## config.mk

```make
export PLATFORM = ihp-sg13g2
export DESIGN_NAME = msi_directory
export DESIGN_NICKNAME = d
export VERILOG_FILES = /design/src/rtl/msi_dir_pkg.sv /design/src/rtl/msi_dir_arbiter.sv /design/src/rtl/msi_directory.sv
export SDC_FILE = /design/constraint.sdc
export NUM_CORES = 1
export LEC_CHECK = 0
export BUFFER_PORTS_ARGS = -buffer_cell sg13g2_buf_4
export CAP_MARGIN = 30
export CORE_ASPECT_RATIO = 0.6
export CORE_MARGIN = 22
export CORE_UTILIZATION = 35
export CTS_CLUSTER_SIZE = 4
export DETAILED_ROUTE_END_ITERATION = 12
export GPL_TIMING_DRIVEN = 0
export SLEW_MARGIN = 20
export SYNTH_ARGS = -nofsm -noshare
export SYNTH_HDL_FRONTEND = slang
export SYNTH_SLANG_ARGS = --single-unit
```

## constraint.sdc

```tcl
create_clock -name clk_i -period 1.9 [get_ports clk_i]
set_input_delay 0.19 -clock clk_i [delete_from_list [all_inputs] [get_ports clk_i]]
set_output_delay 0.19 -clock clk_i [all_outputs]
set_load 0.005 [all_outputs]
```

## src/rtl/msi_dir_pkg.sv

```systemverilog
// msi_dir_pkg
// Shared definitions for the two-processor MSI home-node directory:
// geometry localparams, request and directory-state codes, the controller
// FSM state enum, and the power-on contents of memory and directory.
package msi_dir_pkg;

  localparam int NPROC = 2;
  localparam int AW    = 4;
  localparam int DW    = 4;
  localparam int NBLK  = 1 << AW;

  typedef enum logic [1:0] {
    REQ_NONE  = 2'b00,
    REQ_READ  = 2'b01,
    REQ_WRITE = 2'b10,
    REQ_WB    = 2'b11
  } reqType_e;

  typedef enum logic [1:0] {
    DIR_U = 2'b00,
    DIR_S = 2'b01,
    DIR_E = 2'b10
  } dirState_e;

  typedef enum logic [2:0] {
    ST_IDLE,
    ST_LOOKUP,
    ST_INVAL,
    ST_FETCH,
    ST_REPLY
  } fsmState_e;

  function automatic logic [DW-1:0] memResetVal(input logic [AW-1:0] addr);
    case (addr)
      4'd1:    return 4'b0010;
      4'd2:    return 4'b0001;
      default: return '0;
    endcase
  endfunction

  function automatic logic [1:0] dirResetState(input logic [AW-1:0] addr);
    case (addr)
      4'd1:    return DIR_E;
      4'd2:    return DIR_S;
      default: return DIR_U;
    endcase
  endfunction

  // Block 1 starts owned by P0, block 2 starts shared by P0.
  function automatic logic [NPROC-1:0] dirResetSharers(input logic [AW-1:0] addr);
    case (addr)
      4'd1, 4'd2: return 2'b01;
      default:    return 2'b00;
    endcase
  endfunction

endpackage

```

## src/rtl/msi_dir_arbiter.sv

```systemverilog
// msi_dir_arbiter
// Two-way round-robin arbiter. A lone requester is granted directly; when
// both request, the one not granted last wins. The last-grant register only
// advances when the grant is actually taken (en_i high).
// Ports:
//   clk_i, rst_ni  clock, asynchronous active-low reset
//   req_i          per-processor request (already masked by the caller)
//   en_i           grant is consumed this cycle
//   gntValid_o     some request is present
//   gntIdx_o       index of the granted processor
module msi_dir_arbiter (
  input  logic       clk_i,
  input  logic       rst_ni,
  input  logic [1:0] req_i,
  input  logic       en_i,
  output logic       gntValid_o,
  output logic       gntIdx_o
);

  logic lastGnt_q, lastGnt_d;

  always_comb begin
    gntValid_o = |req_i;
    if (req_i == 2'b11) gntIdx_o = ~lastGnt_q;
    else                gntIdx_o = req_i[1];
    lastGnt_d = (en_i && gntValid_o) ? gntIdx_o : lastGnt_q;
  end

  // Reset as if P1 was granted last so that P0 wins the first contention.
  always_ff @(posedge clk_i or negedge rst_ni) begin
    if (!rst_ni) lastGnt_q <= 1'b1;
    else         lastGnt_q <= lastGnt_d;
  end

endmodule

```

## src/rtl/msi_directory.sv

```systemverilog
// msi_directory
// Home-node directory controller for a two-cache MSI protocol. Serves
// ReadMiss/WriteMiss/WriteBack requests, keeps per-block directory state and
// backing memory, and issues invalidate / fetch commands to remote caches.
// Ports:
//   clk_i, rst_ni            clock, asynchronous active-low reset
//   reqValid_i/Type/Addr/Data per-processor request lanes {P1,P0}
//   reqAck_o, respValid_o    one-cycle completion / data-valid to requester
//   respData_o               block data (0 when respValid_o is low)
//   invReq_o, fetchReq_o     level commands to remote caches, cmdAddr_o addr
//   invAck_i, fetchValid_i   remote responses, fetchData_i owner data {P1,P0}
//   busy_o                   controller not in IDLE
module msi_directory
  import msi_dir_pkg::*;
(
  input  logic [0:0]          clk_i,
  input  logic                rst_ni,
  input  logic [NPROC-1:0]    reqValid_i,
  input  logic [2*NPROC-1:0]  reqType_i,
  input  logic [NPROC*AW-1:0] reqAddr_i,
  input  logic [NPROC*DW-1:0] reqData_i,
  output logic [NPROC-1:0]    reqAck_o,
  output logic [NPROC-1:0]    respValid_o,
  output logic [DW-1:0]       respData_o,
  output logic [NPROC-1:0]    invReq_o,
  output logic [NPROC-1:0]    fetchReq_o,
  output logic [AW-1:0]       cmdAddr_o,
  input  logic [NPROC-1:0]    invAck_i,
  input  logic [NPROC-1:0]    fetchValid_i,
  input  logic [NPROC*DW-1:0] fetchData_i,
  output logic                busy_o
);

  fsmState_e state_q, state_d;

  logic          reqIdx_q;
  logic [1:0]    reqType_q;
  logic [AW-1:0] reqAddr_q;
  logic [DW-1:0] reqData_q;

  logic [DW-1:0]    mem_q        [NBLK];
  logic [1:0]       dirState_q   [NBLK];
  logic [NPROC-1:0] dirSharers_q [NBLK];

  logic [NPROC-1:0] invSeen_q;
  logic [NPROC-1:0] reqAck_q, reqAck_d, respValid_q, respValid_d;
  logic [NPROC-1:0] invReq_q, invReq_d, fetchReq_q, fetchReq_d;
  logic [DW-1:0]    respData_q, respData_d;
  logic [AW-1:0]    cmdAddr_q, cmdAddr_d;

  logic gntValid, gntIdx;
  logic [NPROC-1:0] reqOneHot, curSharers, otherSharers;
  logic [1:0]       curState;
  logic             addrZero, isMiss, isOwner, needFetch, needInval;
  logic             invDone, fetchDone;
  logic [DW-1:0]    ownerData;

  // A requester whose ack is on the wire is still holding ReqValid for the
  // request just completed; mask it so it is not served twice.
  msi_dir_arbiter uArbiter (
    .clk_i      (clk_i),
    .rst_ni     (rst_ni),
    .req_i      (reqValid_i & ~reqAck_q),
    .en_i       (state_q == ST_IDLE),
    .gntValid_o (gntValid),
    .gntIdx_o   (gntIdx)
  );

  always_comb begin
    reqOneHot    = reqIdx_q ? 2'b10 : 2'b01;
    curState     = dirState_q[reqAddr_q];
    curSharers   = dirSharers_q[reqAddr_q];
    otherSharers = curSharers & ~reqOneHot;
    addrZero     = (reqAddr_q == '0);
    isMiss       = (reqType_q == REQ_READ) || (reqType_q == REQ_WRITE);
    isOwner      = (curState == DIR_E) && (curSharers == reqOneHot);
    needFetch    = !addrZero && isMiss && (curState == DIR_E) && (otherSharers != '0);
    needInval    = !addrZero && (reqType_q == REQ_WRITE) && (curState == DIR_S) &&
                   (otherSharers != '0);
    invDone      = ((invSeen_q | invAck_i) & invReq_q) == invReq_q;
    fetchDone    = |(fetchValid_i & fetchReq_q);
    ownerData    = fetchReq_q[1] ? fetchData_i[2*DW-1:DW] : fetchData_i[DW-1:0];
  end

  always_ff @(posedge clk_i or negedge rst_ni) begin
    if (!rst_ni) state_q <= ST_IDLE;
    else         state_q <= state_d;
  end

  always_comb begin
    state_d = state_q;
    case (state_q)
      ST_IDLE:   if (gntValid) state_d = ST_LOOKUP;
      ST_LOOKUP: begin
        if (needFetch)      state_d = ST_FETCH;
        else if (needInval) state_d = ST_INVAL;
        else                state_d = ST_REPLY;
      end
      ST_INVAL:  if (invDone)   state_d = ST_REPLY;
      ST_FETCH:  if (fetchDone) state_d = ST_REPLY;
      ST_REPLY:  state_d = ST_IDLE;
      default:   state_d = ST_IDLE;
    endcase
  end

  // Next values of the registered outputs. Commands are raised on leaving
  // LOOKUP and held until the remote side has answered.
  always_comb begin
    reqAck_d    = '0;
    respValid_d = '0;
    respData_d  = '0;
    invReq_d    = '0;
    fetchReq_d  = '0;
    cmdAddr_d   = '0;
    case (state_q)
      ST_LOOKUP: begin
        if (needFetch) begin
          fetchReq_d = otherSharers;
          cmdAddr_d  = reqAddr_q;
        end else if (needInval) begin
          invReq_d  = otherSharers;
          cmdAddr_d = reqAddr_q;
        end
      end
      ST_INVAL: if (!invDone) begin
        invReq_d  = invReq_q;
        cmdAddr_d = cmdAddr_q;
      end
      ST_FETCH: if (!fetchDone) begin
        fetchReq_d = fetchReq_q;
        cmdAddr_d  = cmdAddr_q;
      end
      ST_REPLY: begin
        reqAck_d = reqOneHot;
        if (isMiss) begin
          respValid_d = reqOneHot;
          respData_d  = addrZero ? '0 : mem_q[reqAddr_q];
        end
      end
      default: ;
    endcase
  end

  always_ff @(posedge clk_i or negedge rst_ni) begin
    if (!rst_ni) begin
      reqAck_q    <= '0;
      respValid_q <= '0;
      respData_q  <= '0;
      invReq_q    <= '0;
      fetchReq_q  <= '0;
      cmdAddr_q   <= '0;
      invSeen_q   <= '0;
      reqIdx_q    <= 1'b0;
      reqType_q   <= '0;
      reqAddr_q   <= '0;
      reqData_q   <= '0;
    end else begin
      reqAck_q    <= reqAck_d;
      respValid_q <= respValid_d;
      respData_q  <= respData_d;
      invReq_q    <= invReq_d;
      fetchReq_q  <= fetchReq_d;
      cmdAddr_q   <= cmdAddr_d;
      if (state_q == ST_IDLE && gntValid) begin
        reqIdx_q  <= gntIdx;
        reqType_q <= gntIdx ? reqType_i[3:2] : reqType_i[1:0];
        reqAddr_q <= gntIdx ? reqAddr_i[2*AW-1:AW] : reqAddr_i[AW-1:0];
        reqData_q <= gntIdx ? reqData_i[2*DW-1:DW] : reqData_i[DW-1:0];
      end
      // Acks from caches that were never targeted are dropped here.
      if (state_q == ST_LOOKUP)     invSeen_q <= '0;
      else if (state_q == ST_INVAL) invSeen_q <= (invSeen_q | invAck_i) & invReq_q;
    end
  end

  // Memory and directory. A write-back only takes effect from the current
  // exclusive owner; miss bookkeeping is applied in REPLY, after any fetch,
  // so a downgraded owner remains a sharer on a ReadMiss.
  always_ff @(posedge clk_i or negedge rst_ni) begin
    if (!rst_ni) begin
      for (int i = 0; i < NBLK; i++) begin
        mem_q[i]        <= memResetVal(AW'(i));
        dirState_q[i]   <= dirResetState(AW'(i));
        dirSharers_q[i] <= dirResetSharers(AW'(i));
      end
    end else begin
      case (state_q)
        ST_LOOKUP: if (reqType_q == REQ_WB && !addrZero && isOwner) begin
          mem_q[reqAddr_q]        <= reqData_q;
          dirState_q[reqAddr_q]   <= DIR_U;
          dirSharers_q[reqAddr_q] <= '0;
        end
        ST_FETCH: if (fetchDone) mem_q[reqAddr_q] <= ownerData;
        ST_REPLY: if (!addrZero) begin
          if (reqType_q == REQ_READ) begin
            dirState_q[reqAddr_q]   <= DIR_S;
            dirSharers_q[reqAddr_q] <= curSharers | reqOneHot;
          end else if (reqType_q == REQ_WRITE) begin
            dirState_q[reqAddr_q]   <= DIR_E;
            dirSharers_q[reqAddr_q] <= reqOneHot;
          end
        end
        default: ;
      endcase
    end
  end

  always_comb begin
    reqAck_o    = reqAck_q;
    respValid_o = respValid_q;
    respData_o  = respData_q;
    invReq_o    = invReq_q;
    fetchReq_o  = fetchReq_q;
    cmdAddr_o   = cmdAddr_q;
    busy_o      = (state_q != ST_IDLE);
  end

endmodule

```

==> flow_metrics.py, run 1 <==
metrics = {
    "finish": {
        "drive_above_1_share": 0.2512,
        "syn_to_final_growth_pct": 28.27,
        "diodes": 0,
        "final_util": 0.4601,
        "layout_common_cells": "dfrbpq_1 (159), buf_1 (125), mux2_1 (118)",
        "nets": 1120,
        "design_area_um2": 20710,
        "final_common_cell": "dfrbpq_1",
        "final_cells": 1083,
    },
    "floorplan": {
        "die_h_um": 210.4,
        "die_area_um2": 67590,
        "io_pins": 53,
        "start_util": 0.3587,
        "coreArea_um2": 45020,
        "rows": 43,
        "die_w_um": 321.3,
        "n_tap_cell": 0,
    },
    "grt": {
        "grt_overflow_total": 0,
        "grt_pass1_vias": 7695,
        "grt_usage": 0.07437,
        "grt_pass1_wl_mm": 57.48,
        "grt_max_degree": 17,
        "grt_antenna_before_repair": 0,
    },
    "clock_tree": {
        "clk_path_buf_depth": 3,
        "cts_root_buffer": "buf_8",
        "clock_latency_ps": 370,
        "htreeDepth": 5,
        "path_clk_slew_ps": 30,
        "clock_sinks": 161,
        "cts_tree": "done",
        "hold_buffers": 0,
        "cts_buffers": 49,
    },
    "power_and_ir_drop": {
        "sw_frac_of_total": 0.2726,
        "p_leak_uw": 1.699,
        "peakVddDrop_mv": 18.70,
        "power_frac_comb": 0.418,
        "seqPwrFrac": 0.355,
        "clockPowerShare": 0.227,
        "p_switching_uw": 4394,
        "p_per_area_nw_per_um2": 778.2,
        "p_int_uw": 11720,
    },
    "logic_synthesis": {
        "syn-instance-count": 820,
        "ys_seq_elements": 161,
        "syn_area_um2": 16150,
        "ys_warn_count": 1,
        "ys.flop_type": "dfrbpq_1",
        "avgSynthCellArea_um2": 19.69,
        "yosysSeqAreaShare": 0.4885,
        "synthesis.nets": 856,
        "synth_cell_type_count": 35,
    },
    "status": {
        "status": "complete, but fails checks",
        "violations": "fanout limit, setup timing",
    },
    "placed_design": {
        "io_buffers": 52,
        "postPlaceCellArea_um2": 17460,
        "dp_worst_setup_slack_ps": -1155,
        "gp_congestion": 0.4889,
        "dp.cells": 949,
        "dp_hpwl_mm": 29.34,
    },
    "min_path": {
        "holdCritPathClass": "primary input to flip-flop",
    },
    "routing": {
        "num_vias": 7149,
        "postRouteAntennaNets": 0,
        "drc": 0,
        "routed_wl_mm": 38.94,
        "post_drt_wl_per_cell_um": 35.95,
        "drt-vias-per-instance": 6.601,
        "dr.pass1.iters": 4,
        "drtIter0Drc": 369,
    },
    "timing": {
        "rsz0062_at_grt": "yes",
        "final.setup.worst_slack_ps": -190.7,
        "finalHoldViolations": 0,
        "fin_crit_ps": 2091,
        "min_period_over_period": 1.100,
        "clock.fmax_mhz": 478.3,
        "tightest_slew_ps": 400.5,
        "report.final.slew_viol_count": 0,
        "setup_viol": 117,
        "holdWs_ps": 101.3,
        "maxSlewHeadroom": 0.8403,
        "drv_fanout": 1,
        "skew_ps": 6.122,
    },
    "job": {
        "maxCapViolCount": 0,
    },
    "critical_path": {
        "slowest_delay_ps": 300,
        "crit_start": "reqAddr_q[1]",
        "r2r_slack_ps": -190,
        "crit_slowest_cell": "mux4_1",
        "end_kind": "flip-flop",
        "r2r-start": "reqAddr_q[1]",
        "crit_end": "mem_q[15]",
        "cp_max_fo": 8,
        "path_common_cell": "buf_16",
        "cp.arrival_ps": 2340,
        "r2r_end": "mem_q[15]",
        "cp_cell_sequence": "buf_16 -> buf_16 -> buf_16 -> mux4_1 -> o21ai_1 -> buf_2 -> nand2_2 -> mux4_1 -> buf_8 -> o21ai_1 -> buf_2 -> mux2_1",
        "worstSetupStartpointType": "flip-flop",
        "rr_worst_depth": 12,
        "criticalPathCategory": "flip-flop to flip-flop",
        "crit_required_ps": 2150,
    },
}
## worst min-delay path by stage
stage,from,to,slack [ps],cells past startpoint
final,invAck_i[0],invSeen_q[0],100,4
after global routing,invAck_i[0],invSeen_q[0],80,4
after CTS,invAck_i[0],invSeen_q[0],60,4
after detailed placement,dirSharers_q[30],dirSharers_q[30],260,1
after global placement,dirSharers_q[30],dirSharers_q[30],260,1
after floorplan,dirSharers_q[31],dirSharers_q[31],250,1
## synth_stat cells (19+ instances only)
cell / instances / share of area
o21ai_1: 75 / 0.042
mux4_1: 39 / 0.092
nand2_1: 59 / 0.027
nand3_1: 19 / 0.011
mux2_1: 120 / 0.13
a21oi_1: 28 / 0.016
a21o_1: 32 / 0.025
nor3_1: 21 / 0.012
nor2_1: 39 / 0.018
buf_2: 26 / 0.015
inv_1: 48 / 0.016
dfrbpq_1: 161 / 0.49
buf_1: 46 / 0.021
## flip-flops by register name (all words and copies together) (netlist names)
name	cells
cmdAddr_o	4
dirSharers_q	32
dirState_q	32
fetchReq_o	2
invReq_o	2
invSeen_q	2
mem_q	64
reqAck_o	2
reqAddr_q	4
reqData_q	4
reqIdx_q	1
reqType_q	2
respData_o	4
respValid_o	2
state_q	3
uArbiter.lastGnt_q	1
## through the flow
step                total power [uW]  setup TNS (ps)
floorplan                       9151               0
global placement               10290          -12210
finish                         16120          -15050
detailed placement             10600         -108090
CTS                            15350           -7212
global route                   16630          -22400
## logic make-up after synthesis
group | share of synthesized area
XOR/XNOR | 0.0008990
flip-flops | 0.4885
buffers and inverters | 0.07349
AO/OA/AOI/OAI | 0.09719
multiplexers | 0.2281
AND/OR/NAND/NOR | 0.1118
## power by group through the flow
| stage | Clock, uW | Sequential [uW] | Combinational, uW |
|---|---|---|---|
| 3_5_place_dp | 0 | 5740 | 4860 |
| 2_1_floorplan | 0 | 5660 | 3490 |
| 4_1_cts | 3660 | 5710 | 5980 |
| 3_3_place_gp | 0 | 5740 | 4560 |
| 5_1_grt | 3820 | 5750 | 7060 |
| 6_report | 3670 | 5720 | 6740 |
## timing repair
action,CTS,global route
setup endpoints to repair,141,127
setup buffers,61,46
pin swaps,33,21
resized for setup,114,58
## layer usage
layer   share of wire  up-vias  track usage  wire [um]
Metal1              -     3552            -          -
Metal2           0.43     3383       0.1442      16660
Metal5         0.0035        -            0        138
Metal3           0.54      203       0.1513      21140
Metal4          0.026       11    0.0003143       1004
## critical path: cells and delay by family (launching register included)
family                 cells  cell delay, ps
AND/OR/NAND/NOR            1              40
flip-flops                 1             200
buffers and inverters      6             660
multiplexers               3             700
AO/OA/AOI/OAI              2             350
## layout make-up
type / instances / area [um^2]
Clock inverter: 1 / 5.443
Sequential cell: 161 / 7891
Clock buffer: 49 / 1504
Inverter: 50 / 279.4
Buffer: 80 / 1072
Fill cell: 2498 / 24310
Multi-Input combinational cell: 523 / 7183
Timing Repair Buffer: 219 / 2776
No activity file was read; power rests on OpenSTA's default activity.
==> run 2: changes to the inputs <==
--- a/config.mk
+++ b/config.mk
@@ -9,10 +9,11 @@
 export CAP_MARGIN = 30
 export CORE_ASPECT_RATIO = 0.6
 export CORE_MARGIN = 22
-export CORE_UTILIZATION = 35
+export CORE_UTILIZATION = 51
 export CTS_CLUSTER_SIZE = 4
 export DETAILED_ROUTE_END_ITERATION = 12
 export GPL_TIMING_DRIVEN = 0
+export PLACE_DENSITY = 0.71
 export SLEW_MARGIN = 20
 export SYNTH_ARGS = -nofsm -noshare
 export SYNTH_HDL_FRONTEND = slang
==> run 2 against run 1 <==
  * The flow still finishes with violations (fanout limit, setup timing)
  * Utilization is 19 points higher
  * Worst setup slack better by 86 ps
  * Non-clock buffer count is 21 lower
  * Worst hold slack worse by 2.3 ps
  * Highest routed layer unchanged
==> flow_metrics.py, run 2 (synthesized netlist as in run 1, its figures left out) <==
metrics = {
    "status": {
        "status": "complete, but fails checks",
        "violations": "fanout limit, setup timing",
    },
    "finish": {
        "nets": 1099,
        "design_area_um2": 20310,
        "n_fill_cell": 1380,
        "drive_above_1_share": 0.2429,
        "final_util": 0.6505,
        "layout_common_cells": "dfrbpq_1 (159), mux2_1 (116), buf_1 (109)",
        "largest-register": "mem_q",
        "diodes": 0,
        "largest_register_ffs": 64,
        "top_regs": "mem_q: 64 flops, dirSharers_q: 32 flops, dirState_q: 32 flops",
        "syn_to_final_growth_pct": 25.78,
        "final_common_cell": "dfrbpq_1",
    },
    "routing": {
        "post_drt_wl_per_cell_um": 35.68,
        "dr.pass1.iters": 5,
        "wl_metal2_mm": 15.90,
        "routed_wl_mm": 37.89,
        "drtIter0Drc": 477,
        "num_vias": 7201,
        "postRouteAntennaNets": 0,
        "drc": 0,
        "wl_metal3_mm": 20.24,
        "drt-vias-per-instance": 6.781,
        "wl_metal4_mm": 1.514,
    },
    "critical_path": {
        "rr_worst_depth": 14,
        "cp_max_fo": 8,
        "cp.arrival_ps": 2250,
        "end_kind": "flip-flop",
        "worstSetupStartpointType": "flip-flop",
        "crit_required_ps": 2140,
        "criticalPathCategory": "flip-flop to flip-flop",
    },
    "floorplan": {
        "rows": 36,
        "die_area_um2": 49770,
        "n_tap_cell": 0,
        "start_util": 0.5171,
        "io_pins": 53,
        "die_w_um": 273.7,
        "coreArea_um2": 31220,
        "die_h_um": 181.8,
    },
    "grt": {
        "grt_pass1_vias": 7642,
        "grt_antenna_before_repair": 0,
        "grt_overflow_total": 0,
        "grt_usage": 0.09853,
        "grt_pass1_wl_mm": 56.23,
        "grt_max_degree": 17,
    },
    "placed_design": {
        "gp_congestion": 0.5161,
        "postPlaceCellArea_um2": 17460,
        "dp_hpwl_mm": 28.33,
        "io_buffers": 52,
    },
    "clock_tree": {
        "cts_tree": "done",
        "hold_buffers": 0,
        "htreeDepth": 5,
        "clk_path_buf_depth": 3,
        "clock_latency_ps": 370,
        "cts_buffers": 49,
        "clock_sinks": 161,
        "cts_root_buffer": "buf_8",
        "path_clk_slew_ps": 30,
    },
    "timing": {
        "rsz0062_at_grt": "yes",
        "skew_ps": 8.362,
        "maxSlewHeadroom": 0.8295,
        "report.final.slew_viol_count": 0,
        "setup_viol": 92,
        "min_period_over_period": 1.055,
        "tightest_slew_ps": 427.6,
        "finalHoldViolations": 0,
        "final.setup.worst_slack_ps": -104.2,
        "fin_crit_ps": 2004,
        "clock.fmax_mhz": 498.9,
        "drv_fanout": 1,
    },
    "power_and_ir_drop": {
        "p_int_uw": 11270,
        "power_frac_comb": 0.395,
        "p_leak_uw": 0.8668,
        "seqPwrFrac": 0.368,
        "p_per_area_nw_per_um2": 763.3,
        "peakVddDrop_mv": 15.08,
        "clockPowerShare": 0.237,
        "sw_frac_of_total": 0.2728,
        "p_switching_uw": 4229,
    },
    "job": {
        "maxCapViolCount": 0,
    },
    "min_path": {
        "holdCritPathClass": "primary input to flip-flop",
        "worstHoldPathCells": 4,
    },
}
[run 2: worst paths after layout]
path,from,endpoint,slack (ps)
max in group asynchronous,rst_ni,mem_q[26],900
worst max register to register,reqAddr_q[1],mem_q[43],-100
min in group asynchronous,rst_ni,reqType_q[0],390
worst min-delay path,reqAddr_i[2],reqAddr_q[2],100
worst min register to register,dirSharers_q[30],dirSharers_q[30],270
worst max-delay path,reqAddr_q[1],mem_q[43],-100
[run 2: final cells by class]
class | count | area [um^2] | area share
timing repair buffer | 198 | 2500 | 0.1231
buffer | 80 | 992.5 | 0.04887
sequential | 161 | 7891 | 0.3885
clock inverter | 1 | 5.443 | 0.0002680
clock buffer | 49 | 1504 | 0.07406
inverter | 50 | 281.2 | 0.01385
multi-input combinational | 523 | 7134 | 0.3513
[run 2: critical path, cell delays in order, from the launching register on]
cell and delay, ps:
dfrbpq_2 200, buf_16 80, buf_16 70, buf_16 70, mux4_1 270, o21ai_1 190
buf_1 140, nor2_1 50, mux4_1 210, buf_8 100, buf_16 80, buf_16 70
a21oi_2 80, buf_8 100, mux2_1 170
[run 2: repair_timing]
action,CTS,global route
setup buffers,51,19
pin swaps,25,21
setup endpoints to repair,141,133
gates resized for setup,99,48
[run 2: through the flow]
step	hold slack [ps]	TNS, ps	instances	worst slack [ps]	power (uW)
2_1_floorplan	249.1	0	820	205.0	9151
3_3_place_gp	259.7	-6681	872	-171.0	10240
3_5_place_dp	266.5	-99150	949	-1058	10570
4_1_cts	79.92	-5281	1045	-99.30	15140
5_1_grt	84.05	-13030	1062	-173.1	15990
6_report	99.03	-5155	1062	-104.2	15500
[run 2: layer usage]
metal,GRT usage,part of all wire,vias up
Metal1,-,-,3526
Metal2,0.1969,0.42,3375
Metal3,0.1943,0.53,282
Metal4,0.002092,0.040,18
Metal5,0,0.0063,-
[run 2: power groups by stage]
stage / combinational, uW / clock (uW) / sequential (uW)
finish: 6120 / 3670 / 5710
global route: 6410 / 3830 / 5750
CTS: 5760 / 3670 / 5710
detailed placement: 4830 / 0 / 5740
global placement: 4500 / 0 / 5730
floorplan: 3490 / 0 / 5660
==> run 3: changes to the inputs <==
--- a/config.mk
+++ b/config.mk
@@ -8,8 +8,9 @@
 export BUFFER_PORTS_ARGS = -buffer_cell sg13g2_buf_4
 export CAP_MARGIN = 30
 export CORE_ASPECT_RATIO = 0.6
-export CORE_MARGIN = 22
+export CORE_MARGIN = 17
 export CORE_UTILIZATION = 51
+export CTS_CLUSTER_DIAMETER = 80
 export CTS_CLUSTER_SIZE = 4
 export DETAILED_ROUTE_END_ITERATION = 12
 export GPL_TIMING_DRIVEN = 0
==> run 3 against run 2 <==
  * The flow still finishes with violations (fanout limit, setup timing)
  * Utilization grew 3.1 points
  * Worst setup slack got worse by 140 ps
  * Non-clock buffer count rose by 28
  * First-iteration DRC count increased by 1.9%
  * Cell area up 1.6%
  * Die area shrank 9.0%
  * Clock-buffer cell count unchanged
  * Clock skew barely moved
  * Wire length grew 1.6%
  * Global-route usage grew 1.0 points
  * Critical path depth shrank 1
  * Largest cell class unchanged
==> flow_metrics.py, run 3 (synthesized netlist as in run 1, its figures left out) <==
metrics = {
    "power_and_ir_drop": {
        "clockPowerShare": 0.228,
        "sw_frac_of_total": 0.2704,
        "seqPwrFrac": 0.356,
        "peakVddDrop_mv": 15.81,
        "p_int_uw": 11700,
        "p_per_area_nw_per_um2": 776.7,
        "p_switching_uw": 4335,
        "p_total_uw": 16030,
        "power_frac_comb": 0.415,
        "p_leak_uw": 0.7845,
    },
    "timing": {
        "report.final.slew_viol_count": 0,
        "tightest_slew_ps": 451.1,
        "rsz0062_at_grt": "yes",
        "skew_ps": 8.403,
        "setup_tns_ps": -12830,
        "setup_viol": 119,
        "min_period_over_period": 1.126,
        "finalHoldViolations": 0,
        "holdWs_ps": 95.30,
        "clock.fmax_mhz": 467.3,
        "final.setup.worst_slack_ps": -239.8,
        "maxSlewHeadroom": 0.8201,
        "drv_fanout": 1,
        "fin_crit_ps": 2140,
    },
    "clock_tree": {
        "clock_sinks": 161,
        "clk_path_buf_depth": 3,
        "htreeDepth": 5,
        "cts_tree": "done",
        "cts_buffers": 49,
        "clock_latency_ps": 370,
        "path_clk_slew_ps": 30,
        "cts_root_buffer": "buf_8",
    },
    "finish": {
        "drive_above_1_share": 0.2450,
        "layout_common_cells": "dfrbpq_1 (160), buf_1 (130), mux2_1 (116)",
        "syn_to_final_growth_pct": 27.85,
        "largest-register": "mem_q",
        "diodes": 0,
        "final_cells": 1090,
        "n_fill_cell": 1324,
        "top_regs": "mem_q: 64 flops, dirSharers_q: 32 flops, dirState_q: 32 flops",
        "multi_input_area_um2": 7149,
        "largest_register_ffs": 64,
        "nets": 1127,
        "seqCellArea_um2": 7889,
        "final_common_cell": "dfrbpq_1",
    },
    "status": {
        "status": "complete, but fails checks",
        "violations": "fanout limit, setup timing",
    },
    "critical_path": {
        "end_kind": "flip-flop",
        "worstSetupStartpointType": "flip-flop",
        "cp_max_fo": 7,
        "crit_required_ps": 2140,
        "cp.arrival_ps": 2380,
        "criticalPathCategory": "flip-flop to flip-flop",
    },
    "routing": {
        "postRouteAntennaNets": 0,
        "routed_wl_mm": 38.51,
        "drt-vias-per-instance": 6.778,
        "num_vias": 7388,
        "dr.pass1.iters": 5,
        "wl_metal4_mm": 1.751,
        "drtIter0Drc": 486,
        "drc": 0,
        "wl_metal3_mm": 20.13,
        "wl_metal2_mm": 16.24,
        "post_drt_wl_per_cell_um": 35.33,
    },
    "grt": {
        "grt_antenna_before_repair": 0,
        "grt_overflow_total": 0,
        "grt_pass1_wl_mm": 55.84,
        "grt_pass1_vias": 7577,
        "grt_usage": 0.1089,
        "grt_max_degree": 17,
    },
    "floorplan": {
        "coreArea_um2": 30290,
        "die_area_um2": 45310,
        "die_h_um": 171.8,
        "io_pins": 53,
        "n_tap_cell": 0,
        "start_util": 0.5330,
        "rows": 35,
        "die_w_um": 263.7,
    },
    "job": {
        "maxCapViolCount": 0,
    },
    "placed_design": {
        "io_buffers": 52,
        "dp_worst_setup_slack_ps": -1021,
        "dp_hpwl_mm": 27.69,
        "gp_congestion": 0.4660,
        "dp.cells": 950,
    },
    "min_path": {
        "holdCritPathClass": "primary input to flip-flop",
    },
}
-- run 3: cell count changes in the layout (fill, tap and decap cells not counted), sizes merged --
cell / change
buf: +28
-- run 3: worst paths after layout --
path / startpoint / end / slack (ps) / depth (start not counted)
worst max-delay path: reqAddr_q[1] / mem_q[23] / -240 / 13
worst min-delay path: reqAddr_i[2] / reqAddr_q[2] / 100 / 4
worst max register to register: reqAddr_q[1] / mem_q[23] / -240 / 13
worst min register to register: dirSharers_q[30] / dirSharers_q[30] / 270 / 1
max in group asynchronous: rst_ni / mem_q[40] / 810 / 6
min in group asynchronous: rst_ni / dirSharers_q[25] / 340 / 3
-- run 3: metrics by stage --
| step | cell area, um^2 | utilization |
|---|---|---|
| finish | 20640 | 0.6815 |
| CTS | 20000 | 0.6603 |
| detailed placement | 17470 | 0.5766 |
| floorplan | 16150 | - |
| global route | 20640 | 0.6815 |
| global placement | 16900 | 0.5580 |
-- run 3: what timing repair did --
| item | in CTS | in global routing |
|---|---|---|
| setup buffers | 69 | 43 |
| pin swaps | 36 | 34 |
| gates resized for setup | 101 | 60 |
| setup endpoints to repair | 140 | 137 |
| hold buffers | 0 | 0 |
-- run 3: power groups by stage --
stage                     registers (uW)  clock network (uW)  logic [uW]
final                               5710                3660        6660
after global routing                5750                3820        7000
after global placement              5720                   0        4500
after detailed placement            5740                   0        4780
after CTS                           5700                3660        5750
after floorplan                     5660                   0        3490
-- run 3: layer usage --
layer | vias to the layer above | part of all wire | GRT usage
Metal5 | - | 0.010 | 0.002136
Metal2 | 3460 | 0.42 | 0.2154
Metal1 | 3577 | - | -
Metal4 | 38 | 0.045 | 0.003914
Metal3 | 313 | 0.52 | 0.2133
-- run 3: final cells by class --
| cell class | instances | area share |
|---|---|---|
| buffer | 80 | 0.04878 |
| clock buffer | 49 | 0.07287 |
| clock inverter | 1 | 0.0002637 |
| inverter | 50 | 0.01354 |
| multi-input combinational | 523 | 0.3463 |
| sequential | 161 | 0.3822 |
| timing repair buffer | 226 | 0.1361 |
-- run 3: critical path, stage by stage (launching register included) --
cell      delay, ps
dfrbpq_2        190
buf_16           80
mux4_1          230
mux2_1          130
nor2b_2         130
nand4_1         230
buf_2           150
buf_8            80
buf_16           70
buf_1            90
a21o_1          130
o21ai_1         150
buf_2           170
mux2_1          180
